## src/rtl/pit_irq_ctrl_if.sv

```systemverilog
// Signal bundle between the interval timer's consumer side and pit_irq_ctrl.
// The master drives timer/consumer controls; the slave returns interrupt state and statistics.
interface pit_irq_ctrl_if #(
  parameter int MISSED_W = 8,
  parameter int EVENT_W  = 16
) ();
  logic                counter_set;
  logic                interrupting;
  logic                irq_enable;
  logic                ack;
  logic                clear_stats;
  logic                irq;
  logic                pending;
  logic                irq_pulse;
  logic [MISSED_W-1:0] missed_count;
  logic [EVENT_W-1:0]  event_count;

  modport master (
    output counter_set, interrupting, irq_enable, ack, clear_stats,
    input  irq, pending, irq_pulse, missed_count, event_count
  );

  modport slave (
    input  counter_set, interrupting, irq_enable, ack, clear_stats,
    output irq, pending, irq_pulse, missed_count, event_count
  );
endinterface

```

## src/rtl/pit_irq_ctrl.sv

```systemverilog
// Interrupt controller behind the interval timer: sticky maskable irq with ack,
// retriggerable stretched pulse, and saturating/wrapping event statistics.
module pit_irq_ctrl #(
  parameter int PULSE_CYCLES = 4,
  parameter int MISSED_W     = 8,
  parameter int EVENT_W      = 16
) (
  input  logic          clk,
  input  logic          rst_n,
  pit_irq_ctrl_if.slave bus
);

  localparam logic [7:0] PULSE_LOAD = 8'(PULSE_CYCLES);

  typedef enum logic {
    IDLE = 1'b0,
    PEND = 1'b1
  } state_t;

  state_t              state;
  logic                int_q;
  logic [7:0]          pulse_cnt;
  logic [MISSED_W-1:0] missed_q;
  logic [EVENT_W-1:0]  event_q;
  logic                ev;

  function automatic logic [MISSED_W-1:0] sat_inc(input logic [MISSED_W-1:0] v);
    return (&v) ? v : v + 1'b1;
  endfunction

  // A held level yields a single event; int_q resetting low makes a level present at release count once.
  assign ev = bus.interrupting & ~int_q & bus.counter_set;

  always_ff @(posedge clk or negedge rst_n) begin
    if (!rst_n) begin
      state     <= IDLE;
      int_q     <= 1'b0;
      pulse_cnt <= 8'd0;
      missed_q  <= '0;
      event_q   <= '0;
    end else begin
      int_q <= bus.interrupting;

      case (state)
        IDLE: if (ev) state <= PEND;
        PEND: if (bus.ack && !ev) state <= IDLE;
        default: state <= IDLE;
      endcase

      // An ack coinciding with a new event consumes the old one, so nothing is missed.
      if (bus.clear_stats)
        missed_q <= '0;
      else if (state == PEND && ev && !bus.ack)
        missed_q <= sat_inc(missed_q);

      if (bus.clear_stats)
        event_q <= '0;
      else if (ev)
        event_q <= event_q + 1'b1;

      if (ev)
        pulse_cnt <= PULSE_LOAD;
      else if (pulse_cnt != 8'd0)
        pulse_cnt <= pulse_cnt - 8'd1;
    end
  end

  assign bus.pending      = (state == PEND);
  assign bus.irq          = (state == PEND) & bus.irq_enable;
  assign bus.irq_pulse    = (pulse_cnt != 8'd0);
  assign bus.missed_count = missed_q;
  assign bus.event_count  = event_q;

endmodule

```

## src/flat_wrapper.sv

```systemverilog
// flat-port wrapper written by rule: the top's interface ports become plain ports
module pit_irq_ctrl_flat 
#(
  parameter int PULSE_CYCLES = 4,
  parameter int MISSED_W     = 8,
  parameter int EVENT_W      = 16
)
  (clk, rst_n, bus_counter_set, bus_interrupting, bus_irq_enable, bus_ack, bus_clear_stats, bus_irq, bus_pending, bus_irq_pulse, bus_missed_count, bus_event_count);
  pit_irq_ctrl_if #(.MISSED_W(MISSED_W), .EVENT_W(EVENT_W)) bus_i ();
  input  logic clk;
  input  logic rst_n;
  input wire logic [$bits(bus_i.counter_set)-1:0] bus_counter_set;
  input wire logic [$bits(bus_i.interrupting)-1:0] bus_interrupting;
  input wire logic [$bits(bus_i.irq_enable)-1:0] bus_irq_enable;
  input wire logic [$bits(bus_i.ack)-1:0] bus_ack;
  input wire logic [$bits(bus_i.clear_stats)-1:0] bus_clear_stats;
  output wire logic [$bits(bus_i.irq)-1:0] bus_irq;
  output wire logic [$bits(bus_i.pending)-1:0] bus_pending;
  output wire logic [$bits(bus_i.irq_pulse)-1:0] bus_irq_pulse;
  output wire logic [$bits(bus_i.missed_count)-1:0] bus_missed_count;
  output wire logic [$bits(bus_i.event_count)-1:0] bus_event_count;
  assign bus_i.counter_set = bus_counter_set;
  assign bus_i.interrupting = bus_interrupting;
  assign bus_i.irq_enable = bus_irq_enable;
  assign bus_i.ack = bus_ack;
  assign bus_i.clear_stats = bus_clear_stats;
  assign bus_irq = bus_i.irq;
  assign bus_pending = bus_i.pending;
  assign bus_irq_pulse = bus_i.irq_pulse;
  assign bus_missed_count = bus_i.missed_count;
  assign bus_event_count = bus_i.event_count;
  pit_irq_ctrl #(.PULSE_CYCLES(PULSE_CYCLES), .MISSED_W(MISSED_W), .EVENT_W(EVENT_W)) u_core (.clk(clk), .rst_n(rst_n), .bus(bus_i));
endmodule
```

## config.mk

```make
export PLATFORM = ihp-sg13g2
export DESIGN_NAME = pit_irq_ctrl_flat
export DESIGN_NICKNAME = d
export VERILOG_FILES = /design/src/rtl/pit_irq_ctrl_if.sv /design/src/rtl/pit_irq_ctrl.sv /design/src/flat_wrapper.sv
export SDC_FILE = /design/constraint.sdc
export NUM_CORES = 1
export LEC_CHECK = 0
export BUFFER_PORTS_ARGS = -buffer_cell sg13g2_buf_4
export CAP_MARGIN = 0
export CORE_UTILIZATION = 25
export DETAILED_ROUTE_END_ITERATION = 8
export PLACE_DENSITY = 0.48
export SLEW_MARGIN = 20
export SYNTH_ARGS = -nofsm -noshare
export SYNTH_HDL_FRONTEND = slang
export SYNTH_SLANG_ARGS = --single-unit
```

## constraint.sdc

```tcl
create_clock -name clk -period 2.6 [get_ports clk]
set_input_delay 0.13 -clock clk [delete_from_list [all_inputs] [get_ports clk]]
set_output_delay 0.13 -clock clk [all_outputs]
set_load 0.02 [all_outputs]
```

==> run_results.csv, run 1 <==
group,metric,value,unit
logic_synthesis,synth_compound_gate_area_share,8.08,%
finish,layout_commonest_cell,"buf_4",
grt,grt_util_all_layers,3.94,%
placement,final_gp_congestion,0.473,
job,maxCapViolCount,0,
critical_path,path_class,"primary input to flop",
drt,detail_route.wirelength.metal2,2.88,mm
logic_synthesis,net_count_synth,186,
logic_synthesis,mux_contribution_to_synthesized_area,3.51,%
drt,wire_per_inst,24.2,µm
placement,hpwl,4.21,mm
die,pin_count,34,
power,power,1.16,mW
drt,top_signal_layer_used,"Metal4",
clocking,clockBufferDepth,2,
clocking,cts_root_buffer,"buf_4",
sta,slew_headroom,89.0,%
die,core,12200,µm²
critical_path,r2r_worst_path_depth,5,
clocking,cts.reportedPaths.clkPinSlew,40,ps
sta,final_period_minus_worst_setup_slack,1470,ps
drt,metal3_routed_wirelength,2.70,mm
sta,drv_fanout,0,
critical_path,crit_path_end_kind,"flop",
die,floorplan.initialDensity,25.5,%
power,power_density,309,nW/µm²
placement,io_buffers,33,
drt,metal4_length,31,µm
die,tap-cell-count,0,
sta,clock.fmax,680,MHz
sta,fin_tns_setup,0,ps
drt,route.antenna.remaining_nets,0,
die,floorplan.die.height,146,µm
sta,maxSlewViolCount,0,
sta,final-hold-violation-count,0,
finish,area_growth_syn_to_layout,21.7,%
clocking,tritoncts.num_buffers,9,
logic_synthesis,synth.ff_latch_count,34,
drt,dr.first_iter.drc_count,69,
critical_path,critical_path_arrival,1580,ps
logic_synthesis,synth-seq-area-share,53.7,%
sta,finalClockSkew,3.85,ps
placement,place_area,3590,µm²
clocking,clkLatencyLatePin,230,ps
grt,grt_max_degree,9,
worst_hold_path,hold_class,"primary input to async pin",
logic_synthesis,netlist_area,3100,µm²
grt,grt-ovfl-total,0,
grt,antenna_found_initial,0,
sta,max_slew.worst_pin.slew,275,ps
logic_synthesis,synth_cells,179,
drt,vias,1391,
logic_synthesis,synth_area_per_cell,17.3,µm²
power,cellLeakagePower,540,nW
clocking,post-cts-setup-buffer-count,0,
finish,final_nets,235,
grt,via_count_of_the_first_global_routing_pass,1476,
critical_path,critical_path.max_fanout,8,
run_status,run_status,"finished, final reports clean",
logic_synthesis,post_synth_and_or_nand_nor_area_fraction,27.1,%
finish,final_layout_size_suffix_gt1_share,19.8,%
sta,layout_worst_path_cycle_share,56.5,%
clocking,tritoncts,"built",
die,rows,29,
finish,number_of_standard_cells_in_the_layout_taps_in_and_fillers_out,232,
die,die_width,146,µm
finish,most_used_cells_in_the_layout_excluding_fill_and_tap_cells,"buf_4 (42), dfrbpq_1 (34), nor2_1 (22), inv_1 (17), a21oi_1 (15)",
critical_path,worstSetupStartpointType,"primary input",
clocking,cts.htree.levels,3,
drt,viasPerCell,6.00,
logic_synthesis,synthXorXnorAreaFrac,3.75,%
drt,drc_errors,0,
logic_synthesis,yosysWarningCount,1,
finish,final_design_area_no_fill,3770,µm²
logic_synthesis,synth_comb_area_leader,"simple AND/OR/NAND/NOR gates",
placement,placed_cells,216,
sta,hold-worst-slack,113,ps
finish,antennaDiodeCount,0,
sta,finalSetupViolations,0,
drt,dr.pass1.iters,4,
clocking,clock-sinks,34,
sta,grt_setup_unrepaired,"false",
grt,grt_first_pass_wirelength,9.25,mm
power,power.ir.vdd_worst,2470,µV
drt,routed_wl,5.61,mm
logic_synthesis,synth-main-ff-cell,"dfrbpq_1",
critical_path,cp.required,2710,ps
die,fp.dieArea,21400,µm²
logic_synthesis,synth.distinct_cells,27,
[path summary, 6_finish.rpt]
check,startpoint,endpoint,slack (ps)
setup / recovery,bus_interrupting,u_core.bus.event_count[15]$_DFFE_PN0P_,1130
hold reg to reg,u_core.pulse_cnt[7]$_DFFE_PN0P_,u_core.pulse_cnt[7]$_DFFE_PN0P_,320
max in group asynchronous,rst_n,u_core.bus.event_count[15]$_DFFE_PN0P_,2190
min in group clk,bus_ack,u_core.bus.pending$_DFF_PN0_,140
hold / removal,rst_n,u_core.bus.event_count[3]$_DFFE_PN0P_,110
setup reg to reg,u_core.int_q$_DFF_PN0_,u_core.bus.event_count[15]$_DFFE_PN0P_,1290
[metrics by stage]
step | utilization [%] | setup WS, ps
6_report | 31.0 | 1130
5_1_grt | 31.0 | 1070
4_1_cts | 31.0 | 1130
3_5_place_dp | 29.6 | 1260
3_3_place_gp | 29.6 | 1280
2_1_floorplan | - | 1400
[synthesized netlist by cell type, types with 6 or more instances]
master     n  share of area [%]
a21oi_1   15                4.4
dfrbpq_1  34                 54
inv_1     11                1.9
mux2_1     6                3.5
nand2_1    9                2.1
nand3_1    7                2.0
nor2_1    22                5.2
nor2b_1    6                1.8
nor3_1    11                3.2
o21ai_1   11                3.2
xnor2_1    6                2.8
[kinds of logic (layout without fill, tap and decap cells)]
family	Yosys count	after routing
AOI/OAI and AO/OA	27	27
xor gates and xnor gates	8	8
buffers and inverters	17	70
DFF	34	34
muxes	6	6
and+or+nand+nor	87	87
[cell type report]
class	count	area, µm²
fill	815	8380
sequential	34	1670
multi-input combinational	128	1320
timing repair buffer	44	568
clock buffer	9	131
inverter	11	59.9
clock inverter	6	32.7
[flip-flops by register name (all words and copies together) (netlist names)]
name,flops
u_core.bus.event_count,16
u_core.bus.pending,1
u_core.int_q,1
u_core.bus.missed_count,8
u_core.pulse_cnt,8
[where the power goes]
group / total (mW) / switching, mW / internal [mW]
clock: 0.262 / 0.128 / 0.134
combinational: 0.123 / 0.0614 / 0.0618
sequential: 0.779 / 0.0249 / 0.754
[timing repair]
item | 4_1_cts | 5_1_grt
hold buffers | 1 | 0
hold endpoints to repair | 1 | 0
resized for setup | 0 | 0
[layer usage]
layer   vias up  track usage, %
Metal5        -               0
Metal1      752               -
Metal2      627            9.31
Metal4        0               0
Metal3       12            6.75
[critical path: stages]
cell and delay [ps]:
dlygate4sd3_1 350, buf_4 90, nand3b_1 150, buf_1 200, or4_1 320, nor3_1 150, mux2_1 180
Note: power is estimated with default switching activity, not from simulation.
==> inputs of run 2 (changes only) <==
Settings changed: ABC_AREA set to 1, PLACE_DENSITY 0.48 to 0.5.
Clock period 2.6 ns to 1.3 ns, I/O delays scaled along.
==> run_results.csv, run 2 <==
group,metric,value,unit
run_status,run_status,"finished, final reports clean",
logic_synthesis,ys_top_cells_by_area,"dfrbpq_1 (60%), nor2_1 (8.3%), nor3_1 (6.8%), inv_1 (5.3%), nand2_1 (3.9%)",
logic_synthesis,synth-main-ff-cell,"dfrbpq_1",
critical_path,r2r_setup_slack,20,ps
sta,drv_fanout,0,
logic_synthesis,synth_cells,172,
sta,layout_worst_path_cycle_share,98.4,%
drt,route.antenna.remaining_nets,0,
power,power_density,634,nW/µm²
placement,io_buffers,33,
logic_synthesis,yosysWarningCount,1,
die,rows,27,
logic_synthesis,synth_area_leader_cell,"dfrbpq_1",
logic_synthesis,synth.cells.most_frequent,"dfrbpq_1 (34), nor2_1 (32), inv_1 (27)",
die,floorplan.initialDensity,26.0,%
critical_path,rr_endpoint,"u_core.bus.event_count[14]$_DFFE_PN0P_",
grt,grt_max_degree,9,
power,power,2.39,mW
critical_path,timing.critical_path.max_delay_family,"simple AND/OR/NAND/NOR gates",
clocking,clkLatencyLatePin,230,ps
die,floorplan.die.height,141,µm
critical_path,cp.required,1410,ps
critical_path,critical_path.max_fanout,4,
drt,dr.pass1.iters,4,
sta,fin_tns_setup,0,ps
drt,viasPerCell,5.13,
clocking,cts_root_buffer,"buf_4",
clocking,clock-sinks,34,
critical_path,r2r_worst_path_depth,11,
logic_synthesis,most_common_cell_in_the_netlist,"dfrbpq_1",
critical_path,worst_path_largest_cell_delay,200,ps
sta,finalClockSkew,5.23,ps
sta,maxSlewViolCount,0,
finish,number_of_flip_flops_in_the_largest_register,16,
finish,area_growth_syn_to_layout,35.2,%
grt,grt_util_all_layers,3.79,%
sta,finalSetupViolations,0,
drt,drc_errors,0,
power,cellLeakagePower,446,nW
grt,via_count_of_the_first_global_routing_pass,1328,
critical_path,slowest_stage,"dfrbpq_2",
clocking,cts.htree.levels,3,
clocking,tritoncts,"built",
die,tap-cell-count,0,
critical_path,cp_num_buf_inv,2,
critical_path,path_class,"flop to flop",
die,core,10700,µm²
power,power.ir.vdd_worst,5270,µV
die,pin_count,34,
drt,wire_per_inst,20.5,µm
placement,hpwl,4.01,mm
grt,grt_first_pass_wirelength,8.01,mm
placement,pre_cts_slack,3.21,ps
sta,grt_setup_unrepaired,"true",
die,die_width,141,µm
logic_synthesis,synth_area_per_cell,16.2,µm²
grt,antenna_found_initial,0,
finish,number_of_standard_cells_in_the_layout_taps_in_and_fillers_out,255,
placement,final_gp_congestion,0.501,
critical_path,crit_path_end_kind,"flop",
sta,slew_headroom,90.6,%
critical_path,worstSetupStartpointType,"flop",
logic_synthesis,net_count_synth,179,
logic_synthesis,synth-seq-area-share,59.6,%
worst_hold_path,hold_class,"primary input to async pin",
critical_path,r2r_start,"u_core.bus.event_count[1]$_DFFE_PN0P_",
drt,vias,1308,
finish,final_nets,257,
finish,layout_commonest_cell,"buf_4",
clocking,clockBufferDepth,2,
drt,routed_wl,5.22,mm
job,maxCapViolCount,0,
logic_synthesis,synth.distinct_cells,25,
sta,max_slew.worst_pin.slew,236,ps
logic_synthesis,synth_top_area_share,59.6,%
sta,final_period_minus_worst_setup_slack,1280,ps
sta,final-hold-violation-count,0,
finish,antennaDiodeCount,0,
grt,grt-ovfl-total,0,
logic_synthesis,netlist_area,2790,µm²
drt,dr.first_iter.drc_count,58,
critical_path,worstPathCellList,"nand2_2, nor3_2, nand4_1, nor3_2, nand3_1, buf_1, nor4_2, inv_2, nor2b_2, nor2_2, nor2_2",
finish,final_layout_size_suffix_gt1_share,26.7,%
logic_synthesis,synth.ff_latch_count,34,
die,fp.dieArea,19800,µm²
sta,setup_slack,20.7,ps
clocking,tritoncts.num_buffers,9,
sta,clock.fmax,782,MHz
finish,most_used_cells_in_the_layout_excluding_fill_and_tap_cells,"buf_4 (42), buf_1 (33), inv_1 (32), dfrbpq_1 (30), nor2_1 (28)",
critical_path,critical_path_arrival,1390,ps
placement,placed_cells,231,
clocking,cts.reportedPaths.clkPinSlew,40,ps
## run 2: changes by cell type after synthesis, moves of 9 or more
| cell | previous run | this run |
|---|---|---|
| nor2_1 | 22 | 32 |
| nor3_1 | 11 | 21 |
| a21oi_1 | 15 | 6 |
| inv_1 | 11 | 27 |
## run 2: power by group
| group | switching (mW) | internal [mW] |
|---|---|---|
| registers | 0.0410 | 1.55 |
| clock network | 0.264 | 0.276 |
| logic | 0.135 | 0.127 |
| total | 0.441 | 1.95 |
## run 2: cell families after synthesis
group	synth area share [%]
flops	59.6
buf+inv	6.04
compound gates	4.55
xor+xnor	0.520
simple gates	29.2
## run 2: how the worst max path moves through the flow
stage | start | to | slack (ps) | depth (start not counted)
finish | u_core.bus.event_count[1]$_DFFE_PN0P_ | u_core.bus.event_count[14]$_DFFE_PN0P_ | 20 | 11
CTS | u_core.bus.event_count[1]$_DFFE_PN0P_ | u_core.bus.event_count[15]$_DFFE_PN0P_ | 6 | 11
global route | u_core.bus.event_count[1]$_DFFE_PN0P_ | u_core.bus.event_count[14]$_DFFE_PN0P_ | -80 | 11
floorplan | u_core.bus.event_count[0]$_DFFE_PN0P_ | u_core.bus.event_count[14]$_DFFE_PN0P_ | -60 | 10
global placement | bus_counter_set | u_core.bus.event_count[15]$_DFFE_PN0P_ | 30 | 12
detailed placement | u_core.bus.event_count[1]$_DFFE_PN0P_ | u_core.bus.event_count[15]$_DFFE_PN0P_ | 3 | 11
## run 2: repair_timing
item | 4_1_cts | 5_1_grt
endpoints found under the setup margin | 2 | 9
setup buffers | 1 | 5
gates resized for setup | 2 | 10
pin swaps | 2 | 5
hold buffers | 2 | 0
hold endpoints to repair | 5 | 0
## run 2: layout make-up
class / instances / area (µm²)
fillers: 731 / 6950
multi-input cells: 108 / 1010
clock buffers: 10 / 138
flip-flops and latches: 34 / 1670
inverters: 28 / 156
clock inverters: 6 / 32.7
repair buffers: 69 / 762
## run 2: metal layers
layer / part of all wire (%) / track usage (%) / vias to the layer above / wire, µm
Metal1: - / - / 735 / -
Metal2: 53 / 9.04 / 567 / 2760
Metal3: 46 / 6.41 / 6 / 2420
Metal4: 0.82 / 0 / 0 / 43
Metal5: 0 / 0 / - / 0
## run 2: per-stage QoR
| stage | instance area (µm²) | util [%] | hold slack (ps) |
|---|---|---|---|
| 6_report | 3780 | 35.2 | 47.2 |
| 4_1_cts | 3700 | 34.5 | 44.0 |
| 5_1_grt | 3780 | 35.2 | 28.3 |
| 2_1_floorplan | 2810 | - | 97.2 |
| 3_5_place_dp | 3480 | 32.4 | 163 |
| 3_3_place_gp | 3480 | 32.4 | 162 |
==> inputs of run 3 (changes only) <==
Settings changed: PLACE_DENSITY 0.5 to 0.49.
Clock period 1.3 ns to 1.2 ns, I/O delays scaled along.
==> run_results.csv, run 3 (synthesis gave the netlist of run 2 again) <==
group,metric,value,unit
die,die_width,141,µm
grt,via_count_of_the_first_global_routing_pass,1508,
drt,viasPerCell,5.08,
placement,final_gp_congestion,0.493,
run_status,violations,"negative setup slack",
power,cell_internal_pwr,2.14,mW
sta,drv_fanout,0,
drt,dr.first_iter.drc_count,67,
critical_path,critical_path.max_fanout,4,
critical_path,worstSetupStartpointType,"flop",
grt,grt-ovfl-total,0,
finish,final_nets,265,
critical_path,timing.critical_path.max_delay_family,"simple AND/OR/NAND/NOR gates",
grt,antenna_found_initial,0,
critical_path,cp_num_buf_inv,2,
finish,number_of_standard_cells_in_the_layout_taps_in_and_fillers_out,263,
clocking,clkLatencyLatePin,220,ps
sta,slew_headroom,90.5,%
critical_path,worst_path_largest_cell_delay,190,ps
power,power_frac_comb,11.7,%
sta,grt_setup_unrepaired,"true",
critical_path,worstPathCellList,"nand2_2, nor3_2, nand4_1, nor3_2, nand3_1, buf_4, nor4_2, inv_2, nor2b_2, nor2_2, nor2_2",
power,power.ir.vdd_worst,3730,µV
clocking,clock-sinks,34,
sta,maxSlewViolCount,0,
sta,finalClockSkew,3.28,ps
drt,wire_per_inst,19.7,µm
finish,most_used_cells_in_the_layout_excluding_fill_and_tap_cells,"buf_4 (42), buf_1 (39), inv_1 (29), dfrbpq_1 (26), nor2_1 (25)",
drt,vias,1337,
sta,max_slew.worst_pin.slew,239,ps
drt,dr.pass1.iters,4,
drt,routed_wl,5.18,mm
finish,final_core_util,36.1,%
critical_path,crit_path_end_kind,"flop",
die,rows,27,
die,core,10700,µm²
clocking,cts_root_buffer,"buf_4",
critical_path,critical_path_arrival,1350,ps
finish,final_layout_size_suffix_gt1_share,30.4,%
sta,final-hold-violation-count,0,
finish,antennaDiodeCount,0,
critical_path,path_class,"flop to flop",
sta,fin_tns_setup,-88.8,ps
finish,layout_commonest_cell,"buf_4",
grt,grt_util_all_layers,3.87,%
placement,io_buffers,33,
power,cellLeakagePower,442,nW
sta,hold-worst-slack,45.0,ps
finish,number_of_flip_flops_in_the_largest_register,16,
drt,route.antenna.remaining_nets,0,
clocking,cts.reportedPaths.clkPinSlew,40,ps
power,power_density,676,nW/µm²
grt,grt_max_degree,9,
drt,drc_errors,0,
die,tap-cell-count,0,
power,power.share.sequential,66.2,%
clocking,clockBufferDepth,2,
die,floorplan.initialDensity,26.0,%
power,power.switching_fraction,18.3,%
clocking,tritoncts.num_buffers,9,
sta,clock.fmax,804,MHz
sta,layout_worst_path_cycle_share,104,%
clocking,cts.htree.levels,3,
sta,setup_slack,-43.0,ps
sta,finalSetupViolations,3,
placement,hpwl,4.01,mm
worst_hold_path,hold_class,"primary input to async pin",
job,maxCapViolCount,0,
placement,placed_cells,240,
finish,area_growth_syn_to_layout,38.8,%
die,fp.dieArea,19800,µm²
grt,grt_first_pass_wirelength,8.37,mm
run_status,run_status,"complete, but fails checks",
sta,final_period_minus_worst_setup_slack,1240,ps
die,floorplan.die.height,141,µm
clocking,tritoncts,"built",
die,pin_count,34,
critical_path,slowest_stage,"dfrbpq_2",
power,switching_power,0.478,mW
power,clkPwrFrac,22.1,%
critical_path,cp.required,1300,ps
[run 3: cell types whose count changed in the layout (fill, tap and decap cells not counted)]
cell      change
inv_1         -3
inv_2         +3
buf_1         +6
dfrbpq_2      +4
nor2_2        +3
buf_2         +1
dfrbpq_1      -4
nor2_1        -3
buf_8         +1
[run 3: metal layers]
metal	global-route usage, %	up-vias	part of all wire [%]	routed length [µm]
Metal1	-	759	-	-
Metal4	0	0	1.7	86
Metal3	7.15	11	50	2610
Metal5	0	-	0	0
Metal2	8.45	567	48	2480
[run 3: power groups by stage]
stage | Sequential, mW | Combinational, mW | Clock (mW)
3_3_place_gp | 1.74 | 0.258 | 0
6_report | 1.73 | 0.306 | 0.580
5_1_grt | 1.74 | 0.347 | 0.651
2_1_floorplan | 1.74 | 0.145 | 0
3_5_place_dp | 1.74 | 0.258 | 0
4_1_cts | 1.72 | 0.264 | 0.607
[run 3: what timing repair did]
action | 4_1_cts | 5_1_grt
setup endpoints to repair | 4 | 17
hold buffers | 1 | 1
endpoints found under the hold margin | 1 | 2
gates resized for setup | 2 | 20
pin swaps | 3 | 9
setup buffers | 0 | 5
[run 3: area by class of cell]
cell class / count / area (µm²)
clock buffer: 10 / 138
clock inverter: 6 / 32.7
fill: 735 / 6850
inverter: 28 / 161
multi-input combinational: 108 / 1030
sequential: 34 / 1680
timing repair buffer: 77 / 838
[run 3: metrics by stage]
stage	setup WS, ps	instance area [µm²]	power [mW]
5_1_grt	-185	3880	2.74
4_1_cts	-59.2	3740	2.59
2_1_floorplan	-164	2810	1.88
3_5_place_dp	-100	3550	1.99
6_report	-43.0	3880	2.62
3_3_place_gp	-82.2	3550	1.99
[run 3: final timing paths]
path	startpoint	end	slack, ps	cells after the start
min	rst_n	u_core.bus.missed_count[6]$_DFFE_PN0P_	50	1
max in group asynchronous	rst_n	u_core.pulse_cnt[3]$_DFFE_PN0P_	850	2
min in group clk	bus_ack	u_core.bus.pending$_DFF_PN0_	70	3
max reg2reg	u_core.bus.event_count[0]$_DFFE_PN0P_	u_core.bus.event_count[14]$_DFFE_PN0P_	-40	11
min reg2reg	u_core.pulse_cnt[7]$_DFFE_PN0P_	u_core.pulse_cnt[7]$_DFFE_PN0P_	300	1
max	u_core.bus.event_count[0]$_DFFE_PN0P_	u_core.bus.event_count[14]$_DFFE_PN0P_	-40	11
